===== config.mk =====
export PLATFORM = ihp-sg13g2
export DESIGN_NAME = fetch_stage
export DESIGN_NICKNAME = d
export VERILOG_FILES = /design/src/rtl/fetch_stage.sv
export SDC_FILE = /design/constraint.sdc
export NUM_CORES = 1
export LEC_CHECK = 0
export ABC_AREA = 1
export ABC_CLOCK_PERIOD_IN_PS = 3430
export BUFFER_PORTS_ARGS = -buffer_cell sg13g2_buf_2
export CAP_MARGIN = 5
export CORE_MARGIN = 20
export CORE_UTILIZATION = 55
export CTS_CLUSTER_SIZE = 4
export DETAILED_ROUTE_END_ITERATION = 8
export PLACE_DENSITY = 0.77
export SYNTH_ARGS = -nofsm -noshare
export SYNTH_HDL_FRONTEND = slang
export SYNTH_SLANG_ARGS = --single-unit

===== constraint.sdc =====
create_clock -name clk -period 3.43 [get_ports clk]
set_clock_uncertainty 0.15 [all_clocks]
set_input_delay 0.1715 -clock clk [delete_from_list [all_inputs] [get_ports clk]]
set_output_delay 0.1715 -clock clk [all_outputs]
set_load 0.01 [all_outputs]

===== src/rtl/fetch_stage.sv =====
// Instruction-fetch stage: PC generation, imem requests, prefetch FIFO feeding decode.
// Latency: redirect at T -> request T+1 -> if_id_valid T+3 (zero-wait memory); 1 instr/cycle steady.
// Backpressure: id_ready low holds the head; requests stop once in-flight + buffered reach FIFO_DEPTH.
//
// Ports:
//   clk, reset                      rising-edge clock, synchronous active-high reset
//   imem_req/imem_addr/imem_gnt     request handshake (addr always word-aligned)
//   imem_rvalid/imem_rdata          in-order responses, latency >= 1
//   redirect_valid/redirect_pc      taken branch/jump from EX
//   id_ready                        decode can accept the head entry
//   if_id_valid/if_id_pc/if_id_instruction  head of the prefetch FIFO (NOP, pc 0 when empty)
//   perf_fetched/perf_discarded     only with FETCH_PERF_CNT_EN defined
module fetch_stage #(
    parameter int unsigned FIFO_DEPTH = 4,
    parameter logic [31:0] RESET_PC   = 32'h0000_0000
) (
    input  logic        clk,
    input  logic        reset,
    output logic        imem_req,
    output logic [31:0] imem_addr,
    input  logic        imem_gnt,
    input  logic        imem_rvalid,
    input  logic [31:0] imem_rdata,
    input  logic        redirect_valid,
    input  logic [31:0] redirect_pc,
    input  logic        id_ready,
    output logic        if_id_valid,
    output logic [31:0] if_id_pc,
    output logic [31:0] if_id_instruction
`ifdef FETCH_PERF_CNT_EN
    ,
    output logic [31:0] perf_fetched,
    output logic [31:0] perf_discarded
`endif
);

    localparam int unsigned  PW        = $clog2(FIFO_DEPTH);
    localparam int unsigned  CW        = PW + 1;
    localparam logic [CW-1:0] DEPTH_C  = CW'(FIFO_DEPTH);
    localparam logic [31:0]  NOP_INSTR = 32'h0000_0013;
    localparam logic [31:0]  RESET_PC_ALIGNED = {RESET_PC[31:2], 2'b00};

    logic [31:0]   fetch_pc;
    logic [31:0]   resp_pc;
    logic [CW-1:0] outstanding;
    logic [CW-1:0] discard_cnt;
    logic [CW-1:0] fifo_count;
    logic [PW-1:0] rd_ptr;
    logic [PW-1:0] wr_ptr;
    logic [31:0]   fifo_pc    [FIFO_DEPTH];
    logic [31:0]   fifo_instr [FIFO_DEPTH];

    logic [CW:0]   in_use;
    logic          credit_ok;
    logic          req_fire;
    logic          fifo_full;
    logic          accept_word;
    logic          push;
    logic          pop;
    logic [31:0]   redirect_target;
    logic [CW-1:0] outstanding_dec;
    logic [CW-1:0] outstanding_nxt;
    logic [CW-1:0] fifo_count_nxt;

    // Branch targets are forced to word alignment; the low bits are intentionally ignored.
    logic unused_redirect_lsbs;
    assign unused_redirect_lsbs = ^redirect_pc[1:0];
    assign redirect_target      = {redirect_pc[31:2], 2'b00};

    // Credit: every granted request owns a FIFO slot, so a response can always be pushed.
    assign in_use    = {1'b0, outstanding} + {1'b0, fifo_count};
    assign credit_ok = in_use < {1'b0, DEPTH_C};
    assign imem_req  = !reset && !redirect_valid && credit_ok;
    assign imem_addr = fetch_pc;
    assign req_fire  = imem_req && imem_gnt;

    assign fifo_full   = (fifo_count == DEPTH_C);
    assign accept_word = imem_rvalid && !redirect_valid && (discard_cnt == '0);
    assign push        = accept_word && !fifo_full;

    assign if_id_valid       = !reset && (fifo_count != '0);
    assign if_id_pc          = if_id_valid ? fifo_pc[rd_ptr]    : 32'd0;
    assign if_id_instruction = if_id_valid ? fifo_instr[rd_ptr] : NOP_INSTR;
    // A redirect flushes the head instead of handing it to decode.
    assign pop = if_id_valid && id_ready && !redirect_valid;

    // Saturating decrement guards against a spurious rvalid with nothing in flight.
    assign outstanding_dec = (imem_rvalid && (outstanding != '0)) ? outstanding - CW'(1) : outstanding;
    assign outstanding_nxt = outstanding_dec + CW'(req_fire);
    assign fifo_count_nxt  = fifo_count + CW'(push) - CW'(pop);

    always_ff @(posedge clk) begin
        if (reset) begin
            fetch_pc    <= RESET_PC_ALIGNED;
            resp_pc     <= RESET_PC_ALIGNED;
            outstanding <= '0;
            discard_cnt <= '0;
            fifo_count  <= '0;
            rd_ptr      <= '0;
            wr_ptr      <= '0;
        end else begin
            outstanding <= outstanding_nxt;
            if (redirect_valid) begin
                fetch_pc    <= redirect_target;
                resp_pc     <= redirect_target;
                // Everything still in flight after this cycle belongs to the old stream.
                discard_cnt <= outstanding_dec;
                fifo_count  <= '0;
                rd_ptr      <= '0;
                wr_ptr      <= '0;
            end else begin
                if (req_fire) begin
                    fetch_pc <= fetch_pc + 32'd4;
                end
                if (push) begin
                    resp_pc <= resp_pc + 32'd4;
                    wr_ptr  <= wr_ptr + PW'(1);
                end
                if (imem_rvalid && (discard_cnt != '0)) begin
                    discard_cnt <= discard_cnt - CW'(1);
                end
                if (pop) begin
                    rd_ptr <= rd_ptr + PW'(1);
                end
                fifo_count <= fifo_count_nxt;
            end
        end
    end

    // Storage needs no reset: fifo_count qualifies every read.
    always_ff @(posedge clk) begin
        if (!reset && push) begin
            fifo_pc[wr_ptr]    <= resp_pc;
            fifo_instr[wr_ptr] <= imem_rdata;
        end
    end

    always_ff @(posedge clk) begin
        if (!reset) begin
            if (accept_word) begin
                assert (!fifo_full);
            end
            if (imem_rvalid) begin
                assert (outstanding != '0);
            end
        end
    end

`ifdef FETCH_PERF_CNT_EN
    logic        drop_word;
    logic [31:0] flushed_words;

    assign drop_word     = imem_rvalid && (redirect_valid || (discard_cnt != '0));
    assign flushed_words = redirect_valid ? 32'(fifo_count) : 32'd0;

    always_ff @(posedge clk) begin
        if (reset) begin
            perf_fetched   <= 32'd0;
            perf_discarded <= 32'd0;
        end else begin
            perf_fetched   <= perf_fetched + 32'(pop);
            perf_discarded <= perf_discarded + 32'(drop_word) + flushed_words;
        end
    end
`endif

endmodule

==> summary by stage, run 1 <==
Placement
The HPWL reported at the end of detailed placement is 43160 um. The number of port buffers is 161. At the end of routability-driven placement, the weighted congestion stood at 0.5396.

Global routing
The first global-routing pass estimated 96110 um of wire. Entering global routing, the biggest net connects 17 pins. The number of antenna violations at the first check in global routing came to 0.

The total routing resource utilization after global routing is a little over a tenth. The leftover overflow at the end of global routing is 0. The number of global-route vias before repair is ~15000.

Timing
The final setup violation count is 0. The worst hold-check slack is approximately 140 ps. The worst slew slack as a fraction of its limit is 75.33%. Setup repair after global routing left no endpoint under its margin. In the finished design, the share of the clock period the worst path needs comes to approximately 87%. The peak clock frequency supported by timing is about 330 MHz. The transition time at the pin with the least slew margin is between 600 and 700 ps. The max-fanout violation count came to 1.

The final hold violation count is 0. The number of slew-limit violations in the final report is 0. The worst path in the final design needs a cycle of 2998 ps, including I/O delays and setup. After routing, the total negative slack on setup checks comes to 0 ps.

Drt
The routed length on Metal4 is 2362 um. The total length of routed wires is a little over 60000 um. Before antenna repair, the detailed router went through 5 iterations.

The initial DRC count is 761. After detailed routing, the number of remaining DRC violations is 0. In the final routing, the length of wire on Metal2 measures around 33000 um. The total length of routed Metal3 wires is ~26000 um.

The average routed wire per standard cell is approximately 23 um. The total via count after detailed routing is 14780. Using the TritonRoute via totals, the vias-per-cell ratio works out to 5.597. In this run the remaining antenna-violating nets after routing total 0.

Power and ir drop
For this design the ratio of total power to cell area is around 320 mW/mm^2. The standby leakage power is ~1100 nW. The worst-case IR drop observed on VDD is roughly 15 mV.

Synthesis
The commonest cells after synthesis are 341 x sg13g2_o21ai_1, 326 x sg13g2_nand2_1, 323 x sg13g2_dfrbpq_1. The mux contribution to synthesized area is 0%. Summed over all instances, the cell type with the most area after synthesis is sg13g2_dfrbpq_1. The synthesized netlist devotes 18.29% of its cell area to simple gates.

The count of synthesis-stage warnings from yosys is 1. After synthesis the cells add up to 0.02896 mm^2. The synthesized instance count is 1909. Summing the sequential cell areas from Yosys gives a little over half of the chip area.

Counting flops and latches in the post-synthesis netlist gives 323. After Yosys synthesis, XOR and XNOR cells account for less than 1% of the synthesized area. The most used flip-flop cell after synthesis is sg13g2_dfrbpq_1.

Ranked by total cell area, the synthesized netlist is headed by sg13g2_dfrbpq_1 55%, sg13g2_o21ai_1 11%, sg13g2_nand2_1 8.2%. In this run the mean area of a mapped cell was ~15 um^2. The dominant combinational cell family by area after synthesis is compound AO/OA/AOI/OAI gates. The share of synthesized area in the top cell type comes to 54.64%. The distinct cell type count after synthesis is 30. The most repeated cell in the gate-level netlist after synthesis is sg13g2_o21ai_1.

The complex-gate fraction of the synthesized area is a little under a fifth.

Die
During tapcell insertion the tool placed 0 well taps. The die extent in y is 269.5 um. For this design the top-level I/O count stands at 168. The placeable core area is 0.05106 mm^2. The floorplan step set the die width to 269.5 um. The initial utilization of the core area, before any placement, comes to a little under three fifths. The die covers slightly above 0.07 mm^2. The site row count is 59.

Clocking
The clock transition at the registers of the reported paths is approximately 20 ps. The H-tree was split into 4 levels. The clock buffer count from CTS is 98.

The buffer levels on the longest clock path is 3. The count of instances resized after the clock tree is built is 0. The clock net in this run drives a total of 323 sinks. The tree is rooted in a sg13g2_buf_8. The clock insertion delay at the later pin of the skew report is 410 ps.

TritonCTS built the clock tree.

Critical path
The worst setup path is captured at a flip-flop. The data required time of the worst path is 3550 ps. The setup path with the least slack is of type flip-flop to flip-flop. The critical path data arrival time is about 3100 ps. The worst setup path is launched from a flip-flop. Along the worst path, the maximum fanout reaches 5. Across all register-to-register paths, the minimum setup slack is between 400 and 500 ps. The cell depth of the worst flop-to-flop path is 17.

Finish
The ratio of cells with drive above 1 in the final layout is 11.55%. Fill cells in the final layout number 2063. The diode insertion count for antenna repair is 0. The final design utilization is between 70 and 80%. The number of nets in the final layout is around 2700. The layout-stage area growth over the synthesis result is 36.10%.

Worst hold path
The class of the worst hold path is flip-flop to flip-flop. The hold path depth is 2.

Outcome
The flow ran to the end, but the final reports show violations. The final reports fail on max-fanout violations.

Run
The number of violations of the max-capacitance limit is 0.
-- cells in the final DEF (no fill, tap or decap), drive strengths merged --
| master | n |
|---|---|
| buf | 472 |
| o21ai | 341 |
| nand2 | 330 |
| dfrbpq | 323 |
| tiehi | 323 |
| a21oi | 211 |
| inv | 201 |
| nand2b | 126 |
| nand3 | 107 |
| dlygate4sd3 | 70 |
| nor2 | 43 |
| a22oi | 28 |
| nor3 | 19 |
| nand4 | 8 |
| xnor2 | 8 |
| a221oi | 6 |
| nor2b | 5 |
| xor2 | 5 |
| a21o | 4 |
| tielo | 4 |
| nand3b | 3 |
| and2 | 3 |
| nor4 | 1 |
-- cell families after synthesis --
family / after synthesis
simple gates: 645
compound gates: 590
buf+inv: 336
flops: 323
xor+xnor: 13
other cells: 2
-- timing repair --
item / in CTS / in global routing
endpoints found under the hold margin: 201 / 0
hold buffers: 70 / 0
setup endpoints to repair: 0 / 2
setup buffers: 0 / 4
-- layer usage --
| layer | track usage, % | part of all wire [%] |
|---|---|---|
| Metal5 | 0 | 0.026 |
| Metal2 | 27.82 | 54 |
| Metal4 | 0.4088 | 3.8 |
| Metal3 | 16.33 | 42 |
-- layout make-up --
| type | instances | area [um^2] | area share, % |
|---|---|---|---|
| clock buffer | 113 | 5104 | 12.95 |
| clock inverter | 1 | 5.443 | 0.01381 |
| inverter | 200 | 1118 | 2.836 |
| multi-input combinational | 1248 | 10940 | 27.76 |
| sequential | 323 | 15820 | 40.15 |
| tie | 327 | 2373 | 6.022 |
| timing repair buffer | 429 | 4046 | 10.27 |
-- worst max-delay path: stages, from the launching register on --
cell	delay, ps
sg13g2_dfrbpq_1	230
sg13g2_nand2_2	100
sg13g2_nor3_2	170
sg13g2_nand4_1	170
sg13g2_buf_2	130
sg13g2_nor3_2	110
sg13g2_nand4_1	240
sg13g2_nor3_2	140
sg13g2_nand4_1	230
sg13g2_nor3_2	140
sg13g2_nand3_1	210
sg13g2_nor3_2	140
sg13g2_nand3_1	210
sg13g2_nor3_2	160
sg13g2_nand2_2	100
sg13g2_nand2_2	50
sg13g2_nand3_1	100
sg13g2_a21oi_2	70
-- sequential cells by signal, indices dropped and copies added (netlist names), named ones only --
| name | flops |
|---|---|
| fifo_count | 3 |
| resp_pc | 30 |
| fifo_instr | 128 |
| discard_cnt | 3 |
| outstanding | 3 |
| fifo_pc | 120 |
| imem_addr | 30 |
| rd_ptr | 2 |
| wr_ptr | 2 |
-- per-stage QoR --
step | area [um^2] | power [mW] | worst slack, ps | std cells
2_1_floorplan | 31320 | 6.046 | 935.6 | 2234
3_3_place_gp | 33130 | 6.192 | 567.5 | 2453
3_5_place_dp | 33130 | 6.224 | 452.8 | 2453
4_1_cts | 39380 | 12.62 | 387.3 | 2637
5_1_grt | 39410 | 12.92 | 49.68 | 2641
6_report | 39410 | 12.63 | 432.2 | 2641
-- power breakdown --
part / internal, mW / switching, mW
logic: 0.282 / 0.353
clock network: 4.74 / 1.62
registers: 5.52 / 0.114
total: 10.5 / 2.09
-- worst paths after layout --
check | endpoint | from
setup / recovery | resp_pc[31] | resp_pc[3]
hold / removal | fifo_instr[1][6] | fifo_instr[1][6]
setup reg to reg | resp_pc[31] | resp_pc[3]
hold reg to reg | fifo_instr[1][6] | fifo_instr[1][6]
(Power assumes the default switching activity.)
==> inputs of run 2 (changes only) <==
--- a/config.mk
+++ b/config.mk
@@ -6,14 +6,14 @@
 export NUM_CORES = 1
 export LEC_CHECK = 0
 export ABC_AREA = 1
-export ABC_CLOCK_PERIOD_IN_PS = 3430
+export ABC_CLOCK_PERIOD_IN_PS = 2700
 export BUFFER_PORTS_ARGS = -buffer_cell sg13g2_buf_2
 export CAP_MARGIN = 5
 export CORE_MARGIN = 20
-export CORE_UTILIZATION = 55
+export CORE_UTILIZATION = 53
 export CTS_CLUSTER_SIZE = 4
 export DETAILED_ROUTE_END_ITERATION = 8
-export PLACE_DENSITY = 0.77
+export PLACE_DENSITY = 0.78
 export SYNTH_ARGS = -nofsm -noshare
 export SYNTH_HDL_FRONTEND = slang
 export SYNTH_SLANG_ARGS = --single-unit
==> constraint.sdc (replaced) <==
create_clock -name clk -period 2.7 [get_ports clk]
set_clock_uncertainty 0.15 [all_clocks]
set_input_delay 0.135 -clock clk [delete_from_list [all_inputs] [get_ports clk]]
set_output_delay 0.135 -clock clk [all_outputs]
set_load 0.01 [all_outputs]
==> run 2 against run 1 <==
The flow finishes with violations (max-fanout violations, negative setup slack). Critical path depth up 11. Global-route usage down 0.19 points. Die area up 3.2%. Register-to-register slack worse by 540 ps. Fmax up 6.9%. Critical path type unchanged. Largest cell class unchanged. Largest power group unchanged.
==> summary by stage, run 2 (synthesis results as in run 1) <==
Outcome
The flow ran to the end, but the final reports show violations. The final reports fail on max-fanout violations, negative setup slack.

Finish
The number of flip-flops under the largest register name was 128 (unchanged). The final non-filler cell total is 2704 (+2.4%). The diode insertion count for antenna repair is 0 (unchanged). The layout-stage area growth over the synthesis result is 37.93%. In the final layout, the registers with the most flip-flops are fifo_instr (128), fifo_pc (120). Leaving out fill and tap cells, the most frequent cell in the layout is sg13g2_o21ai_1.

The summed area of non-filler cells in the final layout came to 0.03994 mm^2 (+1.3%). The library cells used most frequently in the layout, excluding fill and tap cells, are 341 x sg13g2_o21ai_1, 326 x sg13g2_nand2_1, 323 x sg13g2_tiehi. The number of nets in the final layout is 2760 (+2.3%). The top register by number of flip-flops is fifo_instr. The ratio of cells with drive above 1 in the final layout is 11.87% (+0.32 points).

Global routing
The first-pass GRT wire length is 98230 um (+2.2%). The total routing resource utilization after global routing is 10.64% (-0.19 points). The leftover overflow at the end of global routing is 0 (unchanged). The number of antenna violations at the first check in global routing is 0 (unchanged). The number of global-route vias before repair is 15060 (+1.2%). The pin count of the biggest net entering global routing was 17 (unchanged).

Critical path
The origin of the critical flop-to-flop path is resp_pc[2]. The largest incremental delay on the critical path is 240 ps (about the same). The largest fanout on the critical path is 5 (unchanged). The capturing element type of the critical path is a flip-flop.

The number of buffers and inverters on the critical path is 22 (+21). STA classifies the critical path startpoint as a flip-flop. Broken down by cell family, the worst path's largest delay share belongs to buffers and inverters.

The critical path launch point is resp_pc[2]. Among all stages on the critical path, the largest delay is contributed by sg13g2_nand4_1. The class of the most critical setup path is flip-flop to flip-flop. The register-to-register setup slack came to -110 ps (-540 ps). In this design, the critical path's most frequently occurring cell is sg13g2_buf_1. The data required time of the worst path was 2810 ps (-740 ps). The critical path data arrival time is 2920 ps (-200 ps).

Clocking
The number of H-tree levels is 4 (unchanged). The clock sink count is 323 (unchanged). The clock tree from TritonCTS is done. The clock transition at the registers of the reported paths is 20 ps (about the same).

The root buffer cell chosen for the clock tree is sg13g2_buf_8. The clock buffer count from CTS is 98 (unchanged). The buffer levels on the longest clock path was 3 (unchanged).

The clock insertion delay at the later pin of the skew report is 400 ps (about the same).

Power and ir drop
The power spent charging and discharging nets is 2.677 mW (+28%). The internal power is 13.40 mW (+27%). The standby leakage power is 1211 nW (+15%).

The combinational cell fraction of total power is 5.2% (+0.2 points). The power per unit of standard cell area is 402.5 mW/mm^2 (+26%). The worst-case vdd ir drop is 10.47 mV (-30%).

The part of the total power dissipated in the clock network is 50.3% (about the same). The switching portion of total power is 16.65% (+0.11 points). The sequential share of power was 44.6% (about the same).

Run
The number of violations of the max-capacitance limit is 0 (unchanged).

Timing
The max-fanout violation count is 1 (unchanged). The post-layout worst setup margin is -105.2 ps (-537.4 ps). The transition time at the pin with the least slew margin is 378.8 ps (-239.8 ps). The number of slew-limit violations in the final report is 0 (unchanged).

Setup repair after global routing could not meet its margin everywhere. The final hold violation count came to 0 (unchanged). The peak clock frequency supported by timing is 356.5 MHz (+6.9%). The worst slew slack as a fraction of its limit came to 84.89% (+9.6 points).

The final critical-path required period came to 2805 ps (-192.6 ps). The final setup violation count came to 2 (+2). The share of the cycle needed by the critical path after routing is 103.9% (+16 points).

Drt
The number of vias per cell is 5.686 (+1.6%). The DRC violation count after routing was 0 (unchanged). The total length of routed wires was 63780 um (+3.8%). The number of detailed-routing iterations run before antenna repair is 5 (unchanged). The average routed wire per standard cell is 23.59 um (+1.3%). The routed length on Metal4 is 2708 um (+15%). The remaining antenna violation count after routing came to 0 (unchanged). The total via count after detailed routing is 15380 (+4.0%). The total length of routed Metal3 wires is 27240 um (+6.2%). The Metal2 layer wirelength in the final routing was 33840 um (+1.2%). The initial DRC count is 834 (+9.6%).

Die
The starting density of the core came to 53.84% (-2.9 points). The die footprint is 0.07494 mm^2 (+3.2%). The horizontal die dimension came to 273.7 um (+1.6%). The number of I/O pins is 168 (unchanged).

The site row count is 61 (+3.4%). The placeable core area is 0.05379 mm^2 (+5.3%). The die extent in y is 273.7 um (+1.6%). The total number of tap cells is 0 (unchanged).

Worst hold path
The startpoint of the tightest hold check path is fifo_pc[1][30]. The tightest min-delay check is of the flip-flop to flip-flop type.

Placement
The pre-CTS worst setup slack came to 83.03 ps (-369.7 ps). The number of port buffers is 161 (unchanged). The placer congestion estimate is 0.5544 (+2.7%). The placed instance area is 0.03325 mm^2 (+0.37%). The HPWL reported at the end of detailed placement is 44480 um (+3.1%). The placed instance count is 2467 (+0.57%).
## run 2: cell count changes in the layout (fill, tap and decap cells not counted), moves of 2 or more
| cell | previous run | this run |
|---|---|---|
| sg13g2_buf_1 | 195 | 246 |
| sg13g2_buf_2 | 164 | 171 |
| sg13g2_dfrbpq_1 | 323 | 318 |
| sg13g2_dfrbpq_2 | 0 | 5 |
| sg13g2_dlygate4sd3_1 | 70 | 73 |
| sg13g2_buf_4 | 0 | 2 |
## run 2: repair_timing
item / in CTS / in global routing
resized for setup: 0 / 7
setup endpoints to repair: 0 / 11
hold buffers: 73 / 0
setup buffers: 0 / 50
endpoints found under the hold margin: 198 / 0
## run 2: metal layers
layer   GRT usage [%]  up-vias  share of wire [%]
Metal5              0        -                  0
Metal4         0.1081        0                4.2
Metal3          16.38      487                 43
Metal2          27.20     7073                 53
Metal1              -     7815                  -
## run 2: cell type report
type	count	area, um^2
Fill cell	2180	13850
Sequential cell	323	15830
Clock buffer	113	5104
Clock inverter	1	5.443
Timing Repair Buffer	492	4558
Multi-Input combinational cell	1248	10950
Tie cell	327	2373
Inverter	200	1119
## run 2: through the flow
| step | hold WS [ps] | utilization [%] | setup TNS, ps | total power, mW |
|---|---|---|---|---|
| 3_5_place_dp | 128.7 | 61.81 | 0 | 7.917 |
| 6_report | 133.4 | 74.25 | -203.4 | 16.08 |
| 4_1_cts | 128.3 | 73.53 | 0 | 16.07 |
| 3_3_place_gp | 124.7 | 61.81 | 0 | 7.871 |
| 2_1_floorplan | 99.47 | - | 0 | 7.681 |
| 5_1_grt | 146.0 | 74.25 | -998.2 | 16.44 |
## run 2: final timing paths
| kind | endpoint | depth (start not counted) |
|---|---|---|
| hold reg to reg | fifo_pc[1][30] | 2 |
| setup reg to reg | resp_pc[10] | 28 |
| setup / recovery | resp_pc[10] | 28 |
| hold / removal | fifo_pc[1][30] | 2 |
## run 2: tightest hold or removal path, stage by stage (launching register included)
cell and delay [ps]:
sg13g2_dfrbpq_1 170, sg13g2_nand2_1 40, sg13g2_o21ai_1 40
## run 2: power by group through the flow
stage / sequential, mW / combinational [mW] / clock (mW)
2_1_floorplan: 7.16 / 0.524 / 0
3_3_place_gp: 7.18 / 0.690 / 0
3_5_place_dp: 7.20 / 0.721 / 0
4_1_cts: 7.16 / 0.805 / 8.10
5_1_grt: 7.19 / 0.927 / 8.32
6_report: 7.16 / 0.829 / 8.08
==> inputs of run 3 (changes only) <==
--- a/config.mk
+++ b/config.mk
@@ -10,10 +10,11 @@
 export BUFFER_PORTS_ARGS = -buffer_cell sg13g2_buf_2
 export CAP_MARGIN = 5
 export CORE_MARGIN = 20
-export CORE_UTILIZATION = 53
+export CORE_UTILIZATION = 54
+export CTS_BUF_LIST = sg13g2_buf_2 sg13g2_buf_4 sg13g2_buf_8
 export CTS_CLUSTER_SIZE = 4
 export DETAILED_ROUTE_END_ITERATION = 8
-export PLACE_DENSITY = 0.78
+export PLACE_DENSITY = 0.79
 export SYNTH_ARGS = -nofsm -noshare
 export SYNTH_HDL_FRONTEND = slang
 export SYNTH_SLANG_ARGS = --single-unit
==> run 3 against run 2 <==
The run ends with max-fanout violations unresolved. Clock-buffer cell count did not move. Utilization down 3.2 points. Non-clock buffer count down 24. Fmax increased by 4.5%. Routed wire length down 5.6%. Critical path depth shrank 12. Final cell count shrank 0.89%. Critical endpoint is now resp_pc[31].
==> summary by stage, run 3 (synthesis results as in run 1) <==
Outcome
The flow ran to the end, but the final reports show violations. The final reports fail on max-fanout violations.

Finish
In the layout the commonest cells are 341 x sg13g2_o21ai_1, 324 x sg13g2_nand2_1, 323 x sg13g2_tiehi. The largest registers in the layout are fifo_instr (128), fifo_pc (120). More flip-flops sit in one register than any other, and that register is fifo_instr. The diode insertion count for antenna repair is 0 (unchanged).

The most common cell after layout, fill and taps aside is sg13g2_o21ai_1. The number of nets in the final layout is 2736 (-0.87%). Relative to the synthesized area, the layout overhead comes to 28.76%. The ratio of cells with drive above 1 in the final layout is 12.05% (+0.18 points). The sequential cell area is 0.01583 mm^2 (about the same).

The number of filler instances in the final layout is 2423 (+11%). The total area of multi-input combinational cells is 0.01096 mm^2 (about the same). The final non-filler cell total is 2680 (-0.89%).

The number of flip-flops under the largest register name is 128 (unchanged).

Clocking
The clock buffer count from CTS is 98 (unchanged). The clock sink count is 323 (unchanged). The root cell of the clock tree is sg13g2_buf_8. The clock tree from TritonCTS is done. The clock insertion delay at the later pin of the skew report came to 340 ps (-60 ps). The number of H-tree levels came to 4 (unchanged). The clock transition at the registers of the reported paths is 30 ps (about the same). The buffer levels on the longest clock path is 3 (unchanged).

Drt
The number of detailed-routing iterations run before antenna repair is 5 (unchanged). The DRC violation count after routing is 0 (unchanged). The number of vias per cell is 5.548 (-2.4%). The initial DRC count is 756 (-9.4%). The remaining antenna violation count after routing is 0 (unchanged). The total via count after detailed routing is 14870 (-3.3%). The total length of routed wires is 60190 um (-5.6%). The average routed wire per standard cell is 22.46 um (-4.8%).

Timing
The transition time at the pin with the least slew margin is 331.0 ps (-47.79 ps). The number of slew-limit violations in the final report is 0 (unchanged). The final setup violation count is 0 (-2). The peak clock frequency supported by timing is 372.7 MHz (+4.5%). The max-fanout violation count is 1 (unchanged).

The share of the cycle needed by the critical path after routing is 99.38% (-4.5 points). The final hold violation count was 0 (unchanged). The worst slew slack as a fraction of its limit is 86.80% (+1.9 points). The final-layout setup total negative slack is 0 ps (+203.4 ps). Setup repair after global routing could not meet its margin everywhere. The final critical-path required period is 2683 ps (-122.0 ps).

Global routing
The first-pass GRT wire length was 93860 um (-4.4%). The number of global-route vias before repair was 14760 (-2.0%). The leftover overflow at the end of global routing is 0 (unchanged). The number of antenna violations at the first check in global routing was 0 (unchanged). The pin count of the biggest net entering global routing is 17 (unchanged). The total routing resource utilization after global routing was 10.38% (-0.26 points).

Die
The horizontal die dimension is 271.6 um (-0.79%). The placeable core area is 0.05247 mm^2 (-2.4%). The die footprint is 0.07375 mm^2 (-1.6%).

The die extent in y came to 271.6 um (-0.79%). The starting density of the core is 55.19% (+1.4 points). The site row count came to 60 (-1.6%). The number of I/O pins is 168 (unchanged). The total number of tap cells is 0 (unchanged).

Placement
The HPWL reported at the end of detailed placement is 43410 um (-2.4%). The placer congestion estimate is 0.5385 (-2.9%). The placed instance count came to 2467 (unchanged). The number of port buffers is 161 (unchanged).

Run
The number of violations of the max-capacitance limit is 0 (unchanged).

Power and ir drop
The power per unit of standard cell area was 336.1 mW/mm^2 (-17%). The worst-case vdd ir drop is 7.328 mV (-30%). The standby leakage power is 1190 nW (-1.8%).

The post-route total power is 12.53 mW (-22%).

Critical path
The kind of launch point of the worst setup path is a flip-flop. The data required time of the worst path is 2750 ps (-60 ps). The largest fanout on the critical path is 4 (-1). The worst setup path is captured at a flip-flop. The critical path is of the flip-flop to flip-flop type. The critical path data arrival time is 2740 ps (-180 ps).

Worst hold path
In this run the worst hold path is classified as primary input to flip-flop.
-- run 3: changes by cell type in the layout (fill, tap and decap cells not counted), sizes merged --
cell         before  now
dlygate4sd3      73   68
buf             532  513
-- run 3: per-stage QoR --
stage	area, um^2	utilization (%)	setup WS, ps	hold WS (ps)
finish	37290	71.06	16.84	58.40
global route	37290	71.06	-187.2	31.64
CTS	37040	70.58	25.65	30.61
detailed placement	33250	63.36	81.89	128.4
global placement	33230	63.33	147.4	124.5
floorplan	31320	-	205.6	99.47
-- run 3: final timing paths --
| kind | from | end | slack [ps] | cells after the start |
|---|---|---|---|---|
| worst min-delay path | id_ready | fifo_count[0] | 60 | 5 |
| worst max-delay path | resp_pc[3] | resp_pc[31] | 20 | 16 |
| worst max register to register | resp_pc[3] | resp_pc[31] | 20 | 16 |
| worst min register to register | fifo_instr[1][24] | fifo_instr[1][24] | 130 | 2 |
-- run 3: per-layer routing --
layer | part of all wire [%] | wire (um) | up-vias | GRT usage, %
Metal5 | 0 | 0 | - | 0
Metal4 | 3.5 | 2094 | 0 | 0.1056
Metal3 | 43 | 26170 | 388 | 16.49
Metal2 | 53 | 31930 | 6705 | 25.89
Metal1 | - | - | 7776 | -
-- run 3: repair_timing --
action                                  in CTS  in global routing
endpoints found under the setup margin       4                 12
gates resized for setup                      0                 11
setup buffers                                1                 30
pin swaps                                    1                 23
hold endpoints to repair                   192                  0
hold buffers                                68                  0
-- run 3: critical path, stage by stage (launching register included) --
cell and delay [ps]:
sg13g2_dfrbpq_2 190, sg13g2_nand2_2 70, sg13g2_nor3_2 110, sg13g2_nand4_1 190, sg13g2_nor3_2 160, sg13g2_nand4_1 180
sg13g2_nor3_2 140, sg13g2_nand4_1 260, sg13g2_nor3_2 170, sg13g2_nand3_1 160, sg13g2_nor3_2 120, sg13g2_nand3_1 200
sg13g2_nor3_2 170, sg13g2_nand2_2 90, sg13g2_nand2_2 40, sg13g2_nand3_1 90, sg13g2_a21oi_2 70
-- run 3: area by class of cell --
cell class              instances  share of cell area (%)
flip-flops and latches        323                   42.47
clock buffers                 113                   7.148
clock inverters                 1                 0.01460
multi-input cells            1248                   29.39
tie cells                     327                   6.365
inverters                     200                   3.002
repair buffers                468                   11.61
-- run 3: power breakdown --
part	switching, mW	total (mW)	internal [mW]
Combinational	0.449	0.809	0.359
Sequential	0.137	7.15	7.01
Clock	1.52	4.57	3.05
